`config.mk`:
```
export PLATFORM = asap7
export DESIGN_NAME = vga_sync_decoder
export DESIGN_NICKNAME = d
export VERILOG_FILES = /design/src/rtl/vga_sync_decoder.sv
export SDC_FILE = /design/constraint.sdc
export NUM_CORES = 1
export LEC_CHECK = 0
export BUFFER_PORTS_ARGS = -buffer_cell BUFx2_ASAP7_75t_R
export CAP_MARGIN = 20
export CORE_MARGIN = 3
export CORE_UTILIZATION = 25
export CORNER = WC
export CTS_CLUSTER_SIZE = 20
export DETAILED_ROUTE_END_ITERATION = 10
export SYNTH_ARGS = -nofsm -noshare
export SYNTH_HDL_FRONTEND = slang
export SYNTH_SLANG_ARGS = --single-unit
```
`constraint.sdc`:
```
# times in ps, capacitances in fF
create_clock -name clk_100MHz -period 860 [get_ports clk_100MHz]
set_input_delay 129 -clock clk_100MHz [delete_from_list [all_inputs] [get_ports clk_100MHz]]
set_output_delay 129 -clock clk_100MHz [all_outputs]
set_load 2 [all_outputs]
```
`src/rtl/vga_sync_decoder.sv`:
```
// Purpose: recovers x/y, active-video, lock and frame statistics from a VGA hsync/vsync/rgb stream.
// Latency: one clk_100MHz cycle after each p_tick sample; outputs hold between p_ticks.
// Backpressure: none; the stream is consumed at p_tick rate. Optional frame CRC via VGA_SYNC_DECODER_CRC_EN.
module vga_sync_decoder #(
    parameter int   H_DISPLAY   = 640,
    parameter int   H_FRONT     = 16,
    parameter int   H_RETRACE   = 96,
    parameter int   H_BACK      = 48,
    parameter int   V_DISPLAY   = 480,
    parameter int   V_FRONT     = 10,
    parameter int   V_RETRACE   = 2,
    parameter int   V_BACK      = 33,
    parameter logic SYNC_ACTIVE = 1'b1,
    parameter int   LOCK_FRAMES = 2
) (
    input  logic        clk_100MHz,
    input  logic        reset,
    input  logic        p_tick,
    input  logic        hsync,
    input  logic        vsync,
    input  logic [11:0] rgb,
    output logic [9:0]  x,
    output logic [9:0]  y,
    output logic        de,
    output logic [11:0] pix_rgb,
    output logic        locked,
    output logic        frame_start,
    output logic [15:0] frame_count,
    output logic [7:0]  err_count,
    output logic [15:0] frame_crc,
    output logic        crc_valid
);

    localparam int H_TOTAL = H_DISPLAY + H_FRONT + H_RETRACE + H_BACK;
    localparam int V_TOTAL = V_DISPLAY + V_FRONT + V_RETRACE + V_BACK;

    localparam logic [9:0] X_LAST    = 10'(H_TOTAL - 1);
    localparam logic [9:0] Y_LAST    = 10'(V_TOTAL - 1);
    localparam logic [9:0] H_SS      = 10'(H_DISPLAY + H_FRONT);
    localparam logic [9:0] V_SS      = 10'(V_DISPLAY + V_FRONT);
    localparam logic [9:0] H_ACT     = 10'(H_DISPLAY);
    localparam logic [9:0] V_ACT     = 10'(V_DISPLAY);
    localparam logic [3:0] GOOD_LAST = 4'(LOCK_FRAMES - 1);

    typedef enum logic [0:0] {
        ACQUIRE = 1'b0,
        LOCKED  = 1'b1
    } lock_state_t;

    lock_state_t state, state_nxt;
    logic [3:0]  good_frames, good_nxt;

    logic        hs_q, vs_q;
    logic        h_seen, v_seen;
    logic        err_since;

    logic        hs_edge, vs_edge, vs_take;
    logic [9:0]  x_pred, y_pred, x_nxt, y_nxt;
    logic        line_err, frame_err, any_err, frame_clean;
    logic        err_since_nxt, locked_nxt, fs_nxt, de_nxt;

    // Edge detection, free-running prediction and resync on the sync edges.
    always_comb begin
        hs_edge = (hsync == SYNC_ACTIVE) && (hs_q != SYNC_ACTIVE);
        vs_edge = (vsync == SYNC_ACTIVE) && (vs_q != SYNC_ACTIVE);
        // vsync is ignored until the line timing is known
        vs_take = vs_edge && h_seen;

        x_pred = '0;
        y_pred = '0;
        if (h_seen) begin
            x_pred = (x == X_LAST) ? '0 : x + 10'd1;
            y_pred = y;
            if (v_seen && (x == X_LAST)) begin
                y_pred = (y == Y_LAST) ? '0 : y + 10'd1;
            end
        end

        line_err  = hs_edge && h_seen && (x_pred != H_SS);
        frame_err = vs_edge && v_seen && ((y_pred != V_SS) || (x_pred != '0));
        any_err   = line_err || frame_err;

        frame_clean   = vs_take && !err_since && !any_err;
        err_since_nxt = vs_take ? 1'b0 : (err_since || any_err);

        x_nxt = hs_edge ? H_SS : x_pred;
        y_nxt = vs_take ? V_SS : y_pred;
    end

    // Lock FSM: next state.
    always_comb begin
        state_nxt = state;
        good_nxt  = good_frames;
        case (state)
            ACQUIRE: begin
                if (any_err) begin
                    good_nxt = '0;
                end else if (frame_clean) begin
                    if (good_frames >= GOOD_LAST) begin
                        state_nxt = LOCKED;
                        good_nxt  = '0;
                    end else begin
                        good_nxt = good_frames + 4'd1;
                    end
                end
            end
            LOCKED: begin
                if (any_err) begin
                    state_nxt = ACQUIRE;
                    good_nxt  = '0;
                end
            end
            default: begin
                state_nxt = ACQUIRE;
                good_nxt  = '0;
            end
        endcase
    end

    // Lock FSM: state register, advanced only on pixel ticks.
    always_ff @(posedge clk_100MHz) begin
        if (reset) begin
            state       <= ACQUIRE;
            good_frames <= '0;
        end else if (p_tick) begin
            state       <= state_nxt;
            good_frames <= good_nxt;
        end
    end

    assign locked = (state == LOCKED);

    always_comb begin
        locked_nxt = (state_nxt == LOCKED);
        fs_nxt     = locked_nxt && (x_nxt == '0) && (y_nxt == '0);
        de_nxt     = locked_nxt && (x_nxt < H_ACT) && (y_nxt < V_ACT);
    end

    always_ff @(posedge clk_100MHz) begin
        if (reset) begin
            // previous sample treated as asserted: a fresh deassertion must be seen first
            hs_q        <= SYNC_ACTIVE;
            vs_q        <= SYNC_ACTIVE;
            h_seen      <= 1'b0;
            v_seen      <= 1'b0;
            err_since   <= 1'b0;
            x           <= '0;
            y           <= '0;
            de          <= 1'b0;
            pix_rgb     <= '0;
            frame_start <= 1'b0;
            frame_count <= '0;
            err_count   <= '0;
        end else begin
            frame_start <= 1'b0;
            if (p_tick) begin
                hs_q        <= hsync;
                vs_q        <= vsync;
                h_seen      <= h_seen | hs_edge;
                v_seen      <= v_seen | vs_take;
                err_since   <= err_since_nxt;
                x           <= x_nxt;
                y           <= y_nxt;
                de          <= de_nxt;
                pix_rgb     <= rgb;
                frame_start <= fs_nxt;
                if (fs_nxt) begin
                    frame_count <= frame_count + 16'd1;
                end
                if (any_err && (err_count != 8'hFF)) begin
                    err_count <= err_count + 8'd1;
                end
            end
        end
    end

`ifdef VGA_SYNC_DECODER_CRC_EN
    function automatic logic [15:0] crc16_step12(input logic [15:0] crc, input logic [11:0] dat);
        logic [15:0] r;
        r = crc;
        for (int i = 11; i >= 0; i--) begin
            if (r[15] ^ dat[i]) begin
                r = {r[14:0], 1'b0} ^ 16'h1021;
            end else begin
                r = {r[14:0], 1'b0};
            end
        end
        return r;
    endfunction

    logic [15:0] crc_acc, crc_upd;
    logic        crc_armed;

    // de/pix_rgb are the registered pixel of the previous tick
    always_comb begin
        crc_upd = de ? crc16_step12(crc_acc, pix_rgb) : crc_acc;
    end

    // A frame is only reported when lock was held from its first pixel to the next frame start.
    always_ff @(posedge clk_100MHz) begin
        if (reset) begin
            crc_acc   <= 16'hFFFF;
            crc_armed <= 1'b0;
            frame_crc <= '0;
            crc_valid <= 1'b0;
        end else begin
            crc_valid <= 1'b0;
            if (p_tick) begin
                if (fs_nxt) begin
                    if (crc_armed) begin
                        frame_crc <= crc_upd;
                        crc_valid <= 1'b1;
                    end
                    crc_acc   <= 16'hFFFF;
                    crc_armed <= 1'b1;
                end else begin
                    crc_acc <= crc_upd;
                    if (!locked_nxt) begin
                        crc_armed <= 1'b0;
                    end
                end
            end
        end
    end
`else
    assign frame_crc = '0;
    assign crc_valid = 1'b0;
`endif

endmodule

```
==> Yosys cells after proc, flatten, opt, wreduce, memory -nomap -nowiden <==
Cells that the tools add are included.
{ "word_totals": {"ff_bits": 68, "input_bits": 17} }
{ "classes": {"n_addsub": 5, "magnitude_cmp": 3, "eq_ne": 7, "muxes": 18, "bitwise_logic": 6, "reduce_logical": 27} }
{ "op_table": {"columns": ["op", "n"], "rows": [
  ["10-bit 2-to-1 mux", 7],
  ["10-bit by 1-bit adder with 10-bit output (second input constant)", 2],
  ["10-bit == test (second input constant)", 2],
  ["10-bit logical NOT", 2],
  ["16-bit by 1-bit adder with 16-bit output (second input constant)", 1],
  ["4-bit 2-to-1 mux", 4],
  ["1-bit logical AND", 15],
  ["10-bit less-than comparator (second input constant)", 1],
  ["10-bit by 9-bit less-than comparator with 1-bit output (second input constant)", 1],
  ["10-bit != test (second input constant)", 1],
  ["10-bit by 9-bit != test with 1-bit output (second input constant)", 1],
  ["10-bit nonzero test", 1],
  ["8-bit by 1-bit adder with 8-bit output (second input constant)", 1],
  ["8-bit != test (second input constant)", 1],
  ["4-bit case mux with 2 select lines", 1],
  ["1-bit 2-to-1 mux", 5],
  ["4-bit by 1-bit adder with 4-bit output (second input constant)", 1],
  ["4-bit by 1-bit greater-or-equal comparator with 1-bit output (second input constant)", 1],
  ["1-bit inverter", 4],
  ["2-bit AND reduction", 2],
  ["1-bit logical OR", 3],
  ["3-bit != test (second input constant)", 1],
  ["3-bit AND reduction", 1],
  ["1-bit logical NOT", 2],
  ["other kinds (4)", 5]
]} }

==> Longest topological paths before layout <==
Gate-level depths: netlist of run 1.
{ "logic_depth": {"word_depth": 16, "ltp_mapped": 14, "mapped_depth_nobuf": 9} }

==> Worst setup path before layout of run 1 <==
OpenSTA, ideal clock, no wires.
{ "synth_path": {"path_type": "register to register", "startpoint": "reg x[2]", "endpoint": "reg frame_count[12]", "setup_time_ps": 29.9, "arrival_ps": 757.6, "required_time_ps": 830.1, "path_slack_ps": 72.5, "stages_incl_launch_ff": 13, "n_path_buf": 3, "synth_period_minus_slack_ps": 787.5, "path_cell_list": "DFFHQNx1 OR5x1 OR4x1 BUFx3 BUFx2 NOR2x1 XNOR2x2 AND2x2 OR4x1 OR4x1 BUFx3 OR5x1 OAI21x1"} }
{ "synth_between": {"elab_chain_len": 16, "elab_cells_between_ends": 27, "classes_between": "1 x add/sub; 3 x eq/ne; 10 x mux; 13 x reduce/logical"} }
{ "synth_rtl": {"columns": ["item", "line", "text"], "rows": [
  ["start: declaration", "22", "output logic [9:0] x,"],
  ["start signal: assignment", "162", "x <= x_nxt;"],
  ["parallel branches: the longest is 14 deep, another holds 10-bit by 1-bit adder with 10-bit output", null, null],
  ["1-bit logical AND (*)", "135", "fs_nxt = locked_nxt && (x_nxt == '0) && (y_nxt == '0);"],
  ["2-bit AND reduction (no source line) (*)", null, null],
  ["end signal: assignment", "168", "frame_count <= frame_count + 16'd1;"],
  ["end: declaration", "28", "output logic [15:0] frame_count,"]
]} }
Every way passes the cells marked *.
A chain may end at the register's enable or synchronous reset.

==> Final worst setup path of run 1 <==
{ "layout_path": {"startpoint": "reg x[3]", "endpoint": "reg frame_count[0]"} }
The elaborated chain is that of the path after synthesis.

==> Implementation_results.wiki, run 1 <==
{| class="wikitable"
! Metric !! Value
|-
| Result of the run || completed
|-
| Average size of a mapped cell || 0.1156 um2
|-
| Via total after detailed routing || 4482
|-
| Busiest metal layer after global routing || M2
|-
| CTS H-tree lvls || 3
|-
| Peak Freq || 1218 MHz
|-
| Category of the most critical setup path || reg -> reg
|-
| Router iterations before antenna repair || 6
|-
| Path class of the lowest-slack min-delay path || in -> reg
|-
| Area delta synth->final || 13.92%
|-
| Resized cells post-CTS || 0
|-
| Setup crit end kind || flip-flop
|-
| Detailed placement HPWL || 1172 um
|-
| Number of remaining DRC errors || 0
|-
| FF-to-FF setup slack || 39 ps
|-
| Gate count after technology mapping || 503
|-
| Crit path required time || 932 ps
|-
| Effective utilization at floorplan || 25.80%
|-
| Die area || 451.6 um2
|-
| Cell variety after synth || 31
|-
| Launch point of the critical path || x[3]
|-
| Slew at the pin closest to its max-slew limit || 236.0 ps
|-
| Ports || 93
|-
| Reg2Reg Capture Point || frame_count[0]
|-
| Reported max-cap violation count || 0
|-
| Util after Layout || 29.40%
|-
| Buffer type at the clock tree root || BUFx4
|-
| Warning count from the yosys run || 1
|-
| Worst IR Drop VDD || 0.7597 mV
|-
| CTS tree || done
|-
| Netlist area before placement || 58.15 um2
|-
| Setup-failing EPs final || 0
|-
| Count of nets after finishing || 577
|-
| Share of flip-flops with an asynchronous set or reset || 0%
|-
| Post-CTS Setup Bufs || 0
|-
| Cell type with the largest total area after synthesis || DFFHQNx1
|-
| Number of placement rows || 55
|-
| CP startpoint kind || flip-flop
|-
| M3 demand-to-capacity share in global routing || 6.349%
|-
| Largest cells by area after synthesis || DFFHQNx1, BUFx2, INVx1
|-
| Routability congestion estimate || 0.5551
|-
| Number of hold violations in the final report || 0
|-
| M2 usage || 8.836%
|-
| Sinks on the clock net || 65
|-
| Synth top cells by count || INVx1, DFFHQNx1, BUFx2
|-
| Worst-path clk slew || 32 ps
|-
| Maximum fanout encountered on the critical timing path || 20
|-
| Final Routed Wirelength || 1497 um
|-
| Hold Startpoint || reset
|-
| Number of global-route vias before repair || 3962
|-
| Min Tclk post-route || 820.8 ps
|-
| Leakage component of the power || 0.8352 uW
|-
| Height of the die || 21.25 um
|-
| Number of cell instances on the worst register-to-register path || 11
|-
| Mean number of vias per cell || 6.650
|-
| IO buf count || 75
|-
| Worst slack on hold paths || 73.25 ps
|-
| Setup TNS || 0 ps
|-
| CP endpoint || frame_count[0]
|-
| PwrDens || 2247 mW/mm2
|-
| CORE AREA || 225.3 um2
|-
| Gr usage total || 3.911%
|-
| Violation count after the first detailed-route iteration || 95
|-
| Max Root-Sink Buffers || 2
|-
| Global-route track usage on M4 || 3.006%
|-
| Unrepaired setup endpoints after global routing || false
|-
| Flip-flop cell with the highest count after synthesis || DFFHQNx1
|-
| Latest clock arrival within the worst-skew pair || 92 ps
|-
| Global route overflow || 0
|-
| Sequential area share after synthesis || 32.60%
|-
| Die W || 21.25 um
|-
| Area fraction of the dominant cell type after synthesis || 32.60%
|-
| # hold bufs at CTS || 0
|-
| Critical path data arrival time || 893 ps
|-
| Relative slew slack || 26.24%
|-
| Register bit total from synthesis || 65
|-
| Final Max Tran Viols || 0
|-
| Launch point of the worst reg-to-reg path || x[3]
|-
| Number of clock buffers inserted by TritonCTS || 9
|-
| Antenna Cells || 0
|-
| Most repeated cell in the gate-level netlist after synthesis || INVx1
|-
| Largest net degree at the start of global routing || 39
|-
| Final cycle utilization of the critical path || 95.45%
|-
| Routed length per placed instance || 2.221 um
|-
| Global-route wire length before repair || 2225 um
|-
| Share of final-layout standard cells stronger than drive strength 1 || 33.87%
|-
| Detail Route Antenna Nets || 0
|-
| Worst clock skew on the final layout || 6.100 ps
|}
-- worst min-delay path by stage --
stage | end | slack [ps] | depth (start not counted)
2_1_floorplan | frame_count[14] | 80 | 1
3_3_place_gp | err_count[7] | 85 | 1
3_5_place_dp | err_count[7] | 85 | 1
4_1_cts | frame_count[7] | 70 | 2
5_1_grt | frame_count[7] | 66 | 2
6_report | frame_count[7] | 73 | 2
-- stage by stage --
stage               power (uW)  instance area, um2  cells  worst slack (ps)
CTS                      150.4               66.24    674             44.16
global placement         93.31               64.25    659             50.92
global route             153.8               66.24    674             15.22
floorplan                90.77               58.84    519             72.47
finish                   148.8               66.24    674             39.16
detailed placement       93.29               64.25    659             45.08
-- flip-flops by register name, indices dropped and copies added, names as in the netlist --
name and count:
de 1, err_count 8, err_since 1, frame_count 16
frame_start 1, good_frames 1, h_seen 1, hs_q 1
locked 1, pix_rgb 12, v_seen 1, vs_q 1
x 10, y 10
-- critical path: stages (launching register included) --
cell      delay (ps)
DFFHQNx1          94
OR5x1             85
OR4x1            109
BUFx2             77
NOR2x1            41
XNOR2x2           64
AND2x2            30
OR4x1             56
OR4x1             87
BUFx3             70
XNOR2x2           55
AND2x2            28
-- cells by family after synthesis --
group,Yosys count,share of synthesized area (%)
AND/OR/NAND/NOR,179,29.36
buffers and inverters,143,14.07
AO/OA/AOI/OAI,105,21.11
flip-flops,65,32.60
XOR/XNOR,10,2.783
other,1,0.07523
-- per-layer routing --
layer	wire length (um)	vias to the layer above
M1	-	1767
M2	605	2404
M3	601	264
M4	233	47
M5	57	0
M6	0	0
M7	0	-
-- placed cells by master (no fill, tap or decap), types with 2 or more instances in the layout --
master	count
BUFx4	9
OA211x2	22
NOR2x1	21
INVx2	2
OA21x2	15
AND4x1	5
OR5x1	10
AO21x1	12
TIELOx1	17
OAI22x1	2
INVx1	76
NOR3x1	6
NAND2x1	30
OR2x2	14
AND3x1	14
OAI21x1	25
AOI21x1	13
AO221x1	8
XNOR2x2	9
AOI211x1	3
BUFx2	95
OR3x1	37
DFFHQNx1	65
OA22x2	2
BUFx4f	3
AND5x1	4
OR4x1	19
AND2x2	16
NAND3x1	3
-- report_power, final --
| part | switching (uW) | total (uW) | internal (uW) |
|---|---|---|---|
| registers | 1.50 | 73.7 | 72.0 |
| clock network | 24.9 | 58.3 | 33.4 |
| logic | 9.59 | 16.9 | 6.63 |
-- cell type report --
cell class	instances	area (um2)
clock buffers	15	1.983
tie cells	17	0.7436
inverters	78	3.441
repair buffers	95	6.940
multi-input cells	294	30.97
fillers	1071	159.1
flip-flops and latches	65	18.95
well taps	110	3.208
Power figures use the tool's default switching activity.
==> run 2: changes to the inputs <==
clock period = 750 ps   (was 860 ps; I/O delays follow)
==> Implementation_results.wiki, run 2 (same netlist as run 1, synthesis figures left out) <==
{| class="wikitable"
! Metric !! Value
|-
| Result of the run || completed
|-
| Worst-path clk slew || 36 ps (+4 ps)
|-
| Top layer in use || M5
|-
| Detailed placement HPWL || 1175 um (+0.26%)
|-
| Most frequent standard cell in the layout excluding fill and tap cells || BUFx2
|-
| Effective utilization at floorplan || 25.80% (unchanged)
|-
| Routed length on M3 || 681 um (+13%)
|-
| Relative slew slack || 31.61% (+5.4 points)
|-
| CORE AREA || 225.3 um2 (unchanged)
|-
| Post-layout total power || 176.7 uW (+19%)
|-
| Buffer type at the clock tree root || BUFx4
|-
| Die area || 451.6 um2 (unchanged)
|-
| Via total after detailed routing || 4579 (+2.2%)
|-
| Final cycle utilization of the critical path || 97.20% (+1.8 points)
|-
| Routed length per placed instance || 2.242 um (+0.93%)
|-
| IO buf count || 75 (unchanged)
|-
| Final Max Tran Viols || 0 (unchanged)
|-
| Path class of the lowest-slack min-delay path || in -> reg
|-
| Detail Route Antenna Nets || 0 (unchanged)
|-
| Crit path required time || 820 ps (-112 ps)
|-
| Register bank with the most flops || frame_count
|-
| Height of the die || 21.25 um (unchanged)
|-
| Max Root-Sink Buffers || 2 (unchanged)
|-
| Most frequent cells in the layout || BUFx2, INVx1, DFFHQNx1
|-
| Global route overflow || 0 (unchanged)
|-
| Peak Freq || 1372 MHz (+13%)
|-
| Regs by FF count || frame_count (16), pix_rgb (12)
|-
| Mean number of vias per cell || 6.588 (-0.92%)
|-
| Area delta synth->final || 17.65%
|-
| Sinks on the clock net || 65 (unchanged)
|-
| Gr usage total || 3.970% (+0.059 points)
|-
| Reported max-cap violation count || 0 (unchanged)
|-
| Ports || 93 (unchanged)
|-
| Leakage component of the power || 0.8928 uW (+6.9%)
|-
| Routed length on M2 || 622 um (+2.8%)
|-
| WL M4 || 201 um (-14%)
|-
| Worst clock skew on the final layout || 8.155 ps (+2.055 ps)
|-
| Number of flip-flops in the largest register || 16 (unchanged)
|-
| # hold bufs at CTS || 0 (unchanged)
|-
| Global-route wire length before repair || 2265 um (+1.8%)
|-
| Min Tclk post-route || 729.0 ps (-91.85 ps)
|-
| PwrDens || 2583 mW/mm2 (+15%)
|-
| Setup crit end kind || flip-flop
|-
| Die W || 21.25 um (unchanged)
|-
| Violation count after the first detailed-route iteration || 97 (+2.1%)
|-
| Share of final-layout standard cells stronger than drive strength 1 || 36.75% (+2.9 points)
|-
| Number of clock buffers inserted by TritonCTS || 9 (unchanged)
|-
| Worst slack on hold paths || 64.64 ps (-8.607 ps)
|-
| CTS H-tree lvls || 3 (unchanged)
|-
| Number of global-route vias before repair || 4086 (+3.1%)
|-
| CTS tree || done
|-
| CP startpoint kind || flip-flop
|-
| Number of remaining DRC errors || 0 (unchanged)
|-
| Largest net degree at the start of global routing || 49 (+26%)
|-
| Setup-failing EPs final || 0 (unchanged)
|-
| Number of placement rows || 55 (unchanged)
|-
| Count of nets after finishing || 597 (+3.5%)
|-
| Maximum fanout encountered on the critical timing path || 8 (-60%)
|-
| Number of hold violations in the final report || 0 (unchanged)
|-
| Slew at the pin closest to its max-slew limit || 218.8 ps (-17.19 ps)
|-
| Router iterations before antenna repair || 4 (-2)
|-
| Routability congestion estimate || 0.5315 (-4.3%)
|-
| Latest clock arrival within the worst-skew pair || 95 ps (+3 ps)
|-
| Antenna Cells || 0 (unchanged)
|-
| FF-to-FF setup slack || 21 ps (-18 ps)
|-
| Worst IR Drop VDD || 1.300 mV (+71%)
|-
| Final Routed Wirelength || 1558 um (+4.1%)
|-
| Category of the most critical setup path || reg -> reg
|-
| Critical path data arrival time || 799 ps (-94 ps)
|}
## run 2: cell count changes in the layout (fill, tap and decap cells not counted)
cell	delta
OR4x2	+1
NOR2x2	+1
NOR2x1	-1
BUFx2	+12
BUFx3	+1
BUFx4f	-2
BUFx10	+2
AO22x2	+1
BUFx4	+2
AO22x1	-1
BUFx6f	+3
INVx5	+3
OR4x1	-1
## run 2: area by class of cell
class	instances	area [um2]
clock inverters	3	0.3062
repair buffers	115	8.821
clock buffers	13	1.881
inverters	78	3.441
multi-input cells	294	31.06
fillers	1081	156.9
well taps	110	3.208
tie cells	17	0.7436
flip-flops and latches	65	18.95
## run 2: per-stage QoR
step	utilization, %	instances	setup TNS [ps]	area, um2	setup WS, ps
finish	30.36	695	0	68.41	21.01
global route	30.36	695	-2.276	68.41	-1.681
CTS	29.99	686	0	67.58	1.018
detailed placement	28.86	667	0	65.04	8.435
global placement	28.86	667	0	65.04	11.25
floorplan	-	519	-53.79	59.03	-14.99
## run 2: timing repair
item                                    4_1_cts  5_1_grt
gates cloned                                  0        2
setup buffers                                 3        7
resized for setup                             1        2
pin swaps                                     1        5
endpoints found under the setup margin        1        2
## run 2: worst max-delay path: stages (launching register included)
cell	delay [ps]
DFFHQNx1	85
OR5x1	83
OR4x2	85
BUFx6f	39
OR5x1	87
AOI22x1	27
AND5x1	66
OAI21x1	19
OR4x1	75
BUFx10	48
OR5x1	71
OAI21x1	15
## run 2: power breakdown
part           switching (uW)  internal, uW  total, uW
Clock                    32.8          40.0       72.8
Sequential               1.67          82.4       84.3
Combinational            11.2          7.74       19.6
## run 2: routing by layer
metal  vias up  GRT usage (%)
M2        2461          8.351
M3         257          7.281
M7           -              0
M1        1809              -
M6           0              0
M5           0          1.077
M4          52          2.760
## run 2: worst paths after layout
kind	to	depth (start not counted)	from
worst min-delay path	pix_rgb[10]	2	rgb[10]
worst max-delay path	frame_count[12]	11	x[0]
worst max register to register	frame_count[12]	11	x[0]
worst min register to register	err_count[7]	1	err_count[7]
==> run 3: changes to the inputs <==
REMOVE_ABC_BUFFERS = 1   (was default)
==> Implementation_results.wiki, run 3 (same netlist as run 1, synthesis figures left out) <==
{| class="wikitable"
! Metric !! Value
|-
| Crit path required time || 820 ps (about the same)
|-
| Count of nets after finishing || 592 (-0.84%)
|-
| Via total after detailed routing || 4479 (-2.2%)
|-
| CTS tree || done
|-
| Routability congestion estimate || 0.5148 (-3.1%)
|-
| Slew at the pin closest to its max-slew limit || 215.6 ps (-3.261 ps)
|-
| Die area || 451.6 um2 (unchanged)
|-
| Number of global-route vias before repair || 3929 (-3.8%)
|-
| Result of the run || completed
|-
| Hold Startpoint || rgb[7]
|-
| Global-route wire length before repair || 2230 um (-1.5%)
|-
| Gr usage total || 3.943% (-0.027 points)
|-
| Relative slew slack || 32.63% (+1.0 points)
|-
| Number of flip-flops in the largest register || 16 (unchanged)
|-
| Regs by FF count || frame_count (16), pix_rgb (12)
|-
| Number of hold violations in the final report || 0 (unchanged)
|-
| CORE AREA || 225.3 um2 (unchanged)
|-
| # hold bufs at CTS || 0 (unchanged)
|-
| Antenna Cells || 0 (unchanged)
|-
| Final Instance Count excl. Fillers || 689 (-0.86%)
|-
| M3 demand-to-capacity share in global routing || 7.300% (+0.019 points)
|-
| Effective utilization at floorplan || 25.80% (unchanged)
|-
| Detailed placement HPWL || 1176 um (about the same)
|-
| Worst slack on hold paths || 66.98 ps (+2.331 ps)
|-
| Latest clock arrival within the worst-skew pair || 92 ps (-3 ps)
|-
| Number of placement rows || 55 (unchanged)
|-
| Mean number of vias per cell || 6.501 (-1.3%)
|-
| Category of the most critical setup path || reg -> reg
|-
| Reported max-cap violation count || 0 (unchanged)
|-
| Detail Route Antenna Nets || 0 (unchanged)
|-
| CP cell instances || OR5x1 > OR4x2 > BUFx3 > OR3x1 > XNOR2x2 > AO22x2 > OR5x1 > OR4x2 > BUFx6f > OR4x1 > NAND2x1
|-
| Busiest metal layer after global routing || M2
|-
| Path class of the lowest-slack min-delay path || in -> reg
|-
| M2 usage || 8.434% (+0.082 points)
|-
| Setup-failing EPs final || 0 (unchanged)
|-
| Global-route track usage on M4 || 2.488% (-0.27 points)
|-
| Buffer type at the clock tree root || BUFx4
|-
| Worst-path clk slew || 33 ps (-3 ps)
|-
| Cell type group with the largest total delay on the critical path || simple AND/OR/NAND/NOR gates
|-
| Setup crit end kind || flip-flop
|-
| Ports || 93 (unchanged)
|-
| Area delta synth->final || 15.82%
|-
| Placement-stage worst setup slack || 10.79 ps (+2.354 ps)
|-
| Leakage component of the power || 0.8648 uW (-3.1%)
|-
| Number of clock buffers inserted by TritonCTS || 9 (unchanged)
|-
| Final Routed Wirelength || 1531 um (-1.7%)
|-
| Sinks on the clock net || 65 (unchanged)
|-
| Router iterations before antenna repair || 3 (-1)
|-
| Share of final-layout standard cells stronger than drive strength 1 || 36.10% (-0.66 points)
|-
| Max Root-Sink Buffers || 2 (unchanged)
|-
| Number of remaining DRC errors || 0 (unchanged)
|-
| Buffering stage count on the worst path with inverters included || 2 (unchanged)
|-
| Worst IR Drop VDD || 0.6245 mV (-52%)
|-
| Final Max Tran Viols || 0 (unchanged)
|-
| Launch point of the worst reg-to-reg path || x[0]
|-
| CP max stage delay || 93 ps (+6 ps)
|-
| Worst clock skew on the final layout || 6.445 ps (-1.710 ps)
|-
| Violation count after the first detailed-route iteration || 79 (-19%)
|-
| Final cycle utilization of the critical path || 97.84% (+0.64 points)
|-
| Largest net degree at the start of global routing || 49 (unchanged)
|-
| Setup TNS || 0 ps (unchanged)
|-
| CTS H-tree lvls || 3 (unchanged)
|-
| Min Tclk post-route || 733.8 ps (+4.801 ps)
|-
| Maximum fanout encountered on the critical timing path || 8 (unchanged)
|-
| Critical path data arrival time || 804 ps (+5 ps)
|-
| Most frequent cells in the layout || BUFx2, INVx1, DFFHQNx1
|-
| Die W || 21.25 um (unchanged)
|-
| Register bank with the most flops || frame_count
|-
| Launch point of the critical path || x[0]
|-
| Most frequent standard cell in the layout excluding fill and tap cells || BUFx2
|-
| Setup WS post-layout || 16.21 ps (-4.801 ps)
|-
| Number of fillers in the final layout || 1075 (-0.56%)
|-
| CP startpoint kind || flip-flop
|-
| IO buf count || 75 (unchanged)
|-
| Post-placement cell count || 666 (-0.15%)
|-
| CP max-delay cell || OR4x2
|-
| PwrDens || 2431 mW/mm2 (-5.9%)
|-
| Routed length per placed instance || 2.222 um (-0.88%)
|-
| Unrepaired setup endpoints after global routing || false
|-
| Height of the die || 21.25 um (unchanged)
|-
| Global route overflow || 0 (unchanged)
|-
| Peak Freq || 1363 MHz (-0.65%)
|}
## run 3: final timing paths
check	to	slack, ps	cells past startpoint
setup reg to reg	frame_count[13]	16	11
hold / removal	pix_rgb[7]	67	2
setup / recovery	frame_count[13]	16	11
hold reg to reg	err_count[7]	85	1
## run 3: per-layer routing
layer / wire length [um] / vias to the layer above
M1: - / 1797
M2: 603 / 2370
M3: 696 / 253
M4: 182 / 59
M5: 49 / 0
M6: 0 / 0
M7: 0 / -
## run 3: layout make-up
type | count | area [um2] | area share, %
multi-input combinational | 294 | 31.01 | 46.05
sequential | 65 | 18.95 | 28.14
timing repair buffer | 110 | 8.281 | 12.30
inverter | 78 | 3.441 | 5.109
tap | 110 | 3.208 | 4.763
clock buffer | 14 | 1.633 | 2.425
tie | 17 | 0.7436 | 1.104
clock inverter | 1 | 0.07290 | 0.1082
## run 3: where the power goes
part           switching [uW]  internal (uW)
Sequential               1.65           82.5
Clock                    28.9           30.8
Combinational            11.3           7.73
Total                    41.8            121
## run 3: repair_timing
action,4_1_cts,5_1_grt
resized for setup,0,6
setup buffers,0,5
setup endpoints to repair,0,10
## run 3: metrics by stage
stage | total power, uW | instance area, um2 | utilization, %
final | 163.7 | 67.35 | 29.89
after global routing | 169.6 | 67.35 | 29.89
after CTS | 165.8 | 66.65 | 29.58
after detailed placement | 107.1 | 64.94 | 28.82
after global placement | 107.0 | 64.94 | 28.82
after floorplan | 99.70 | 54.08 | -
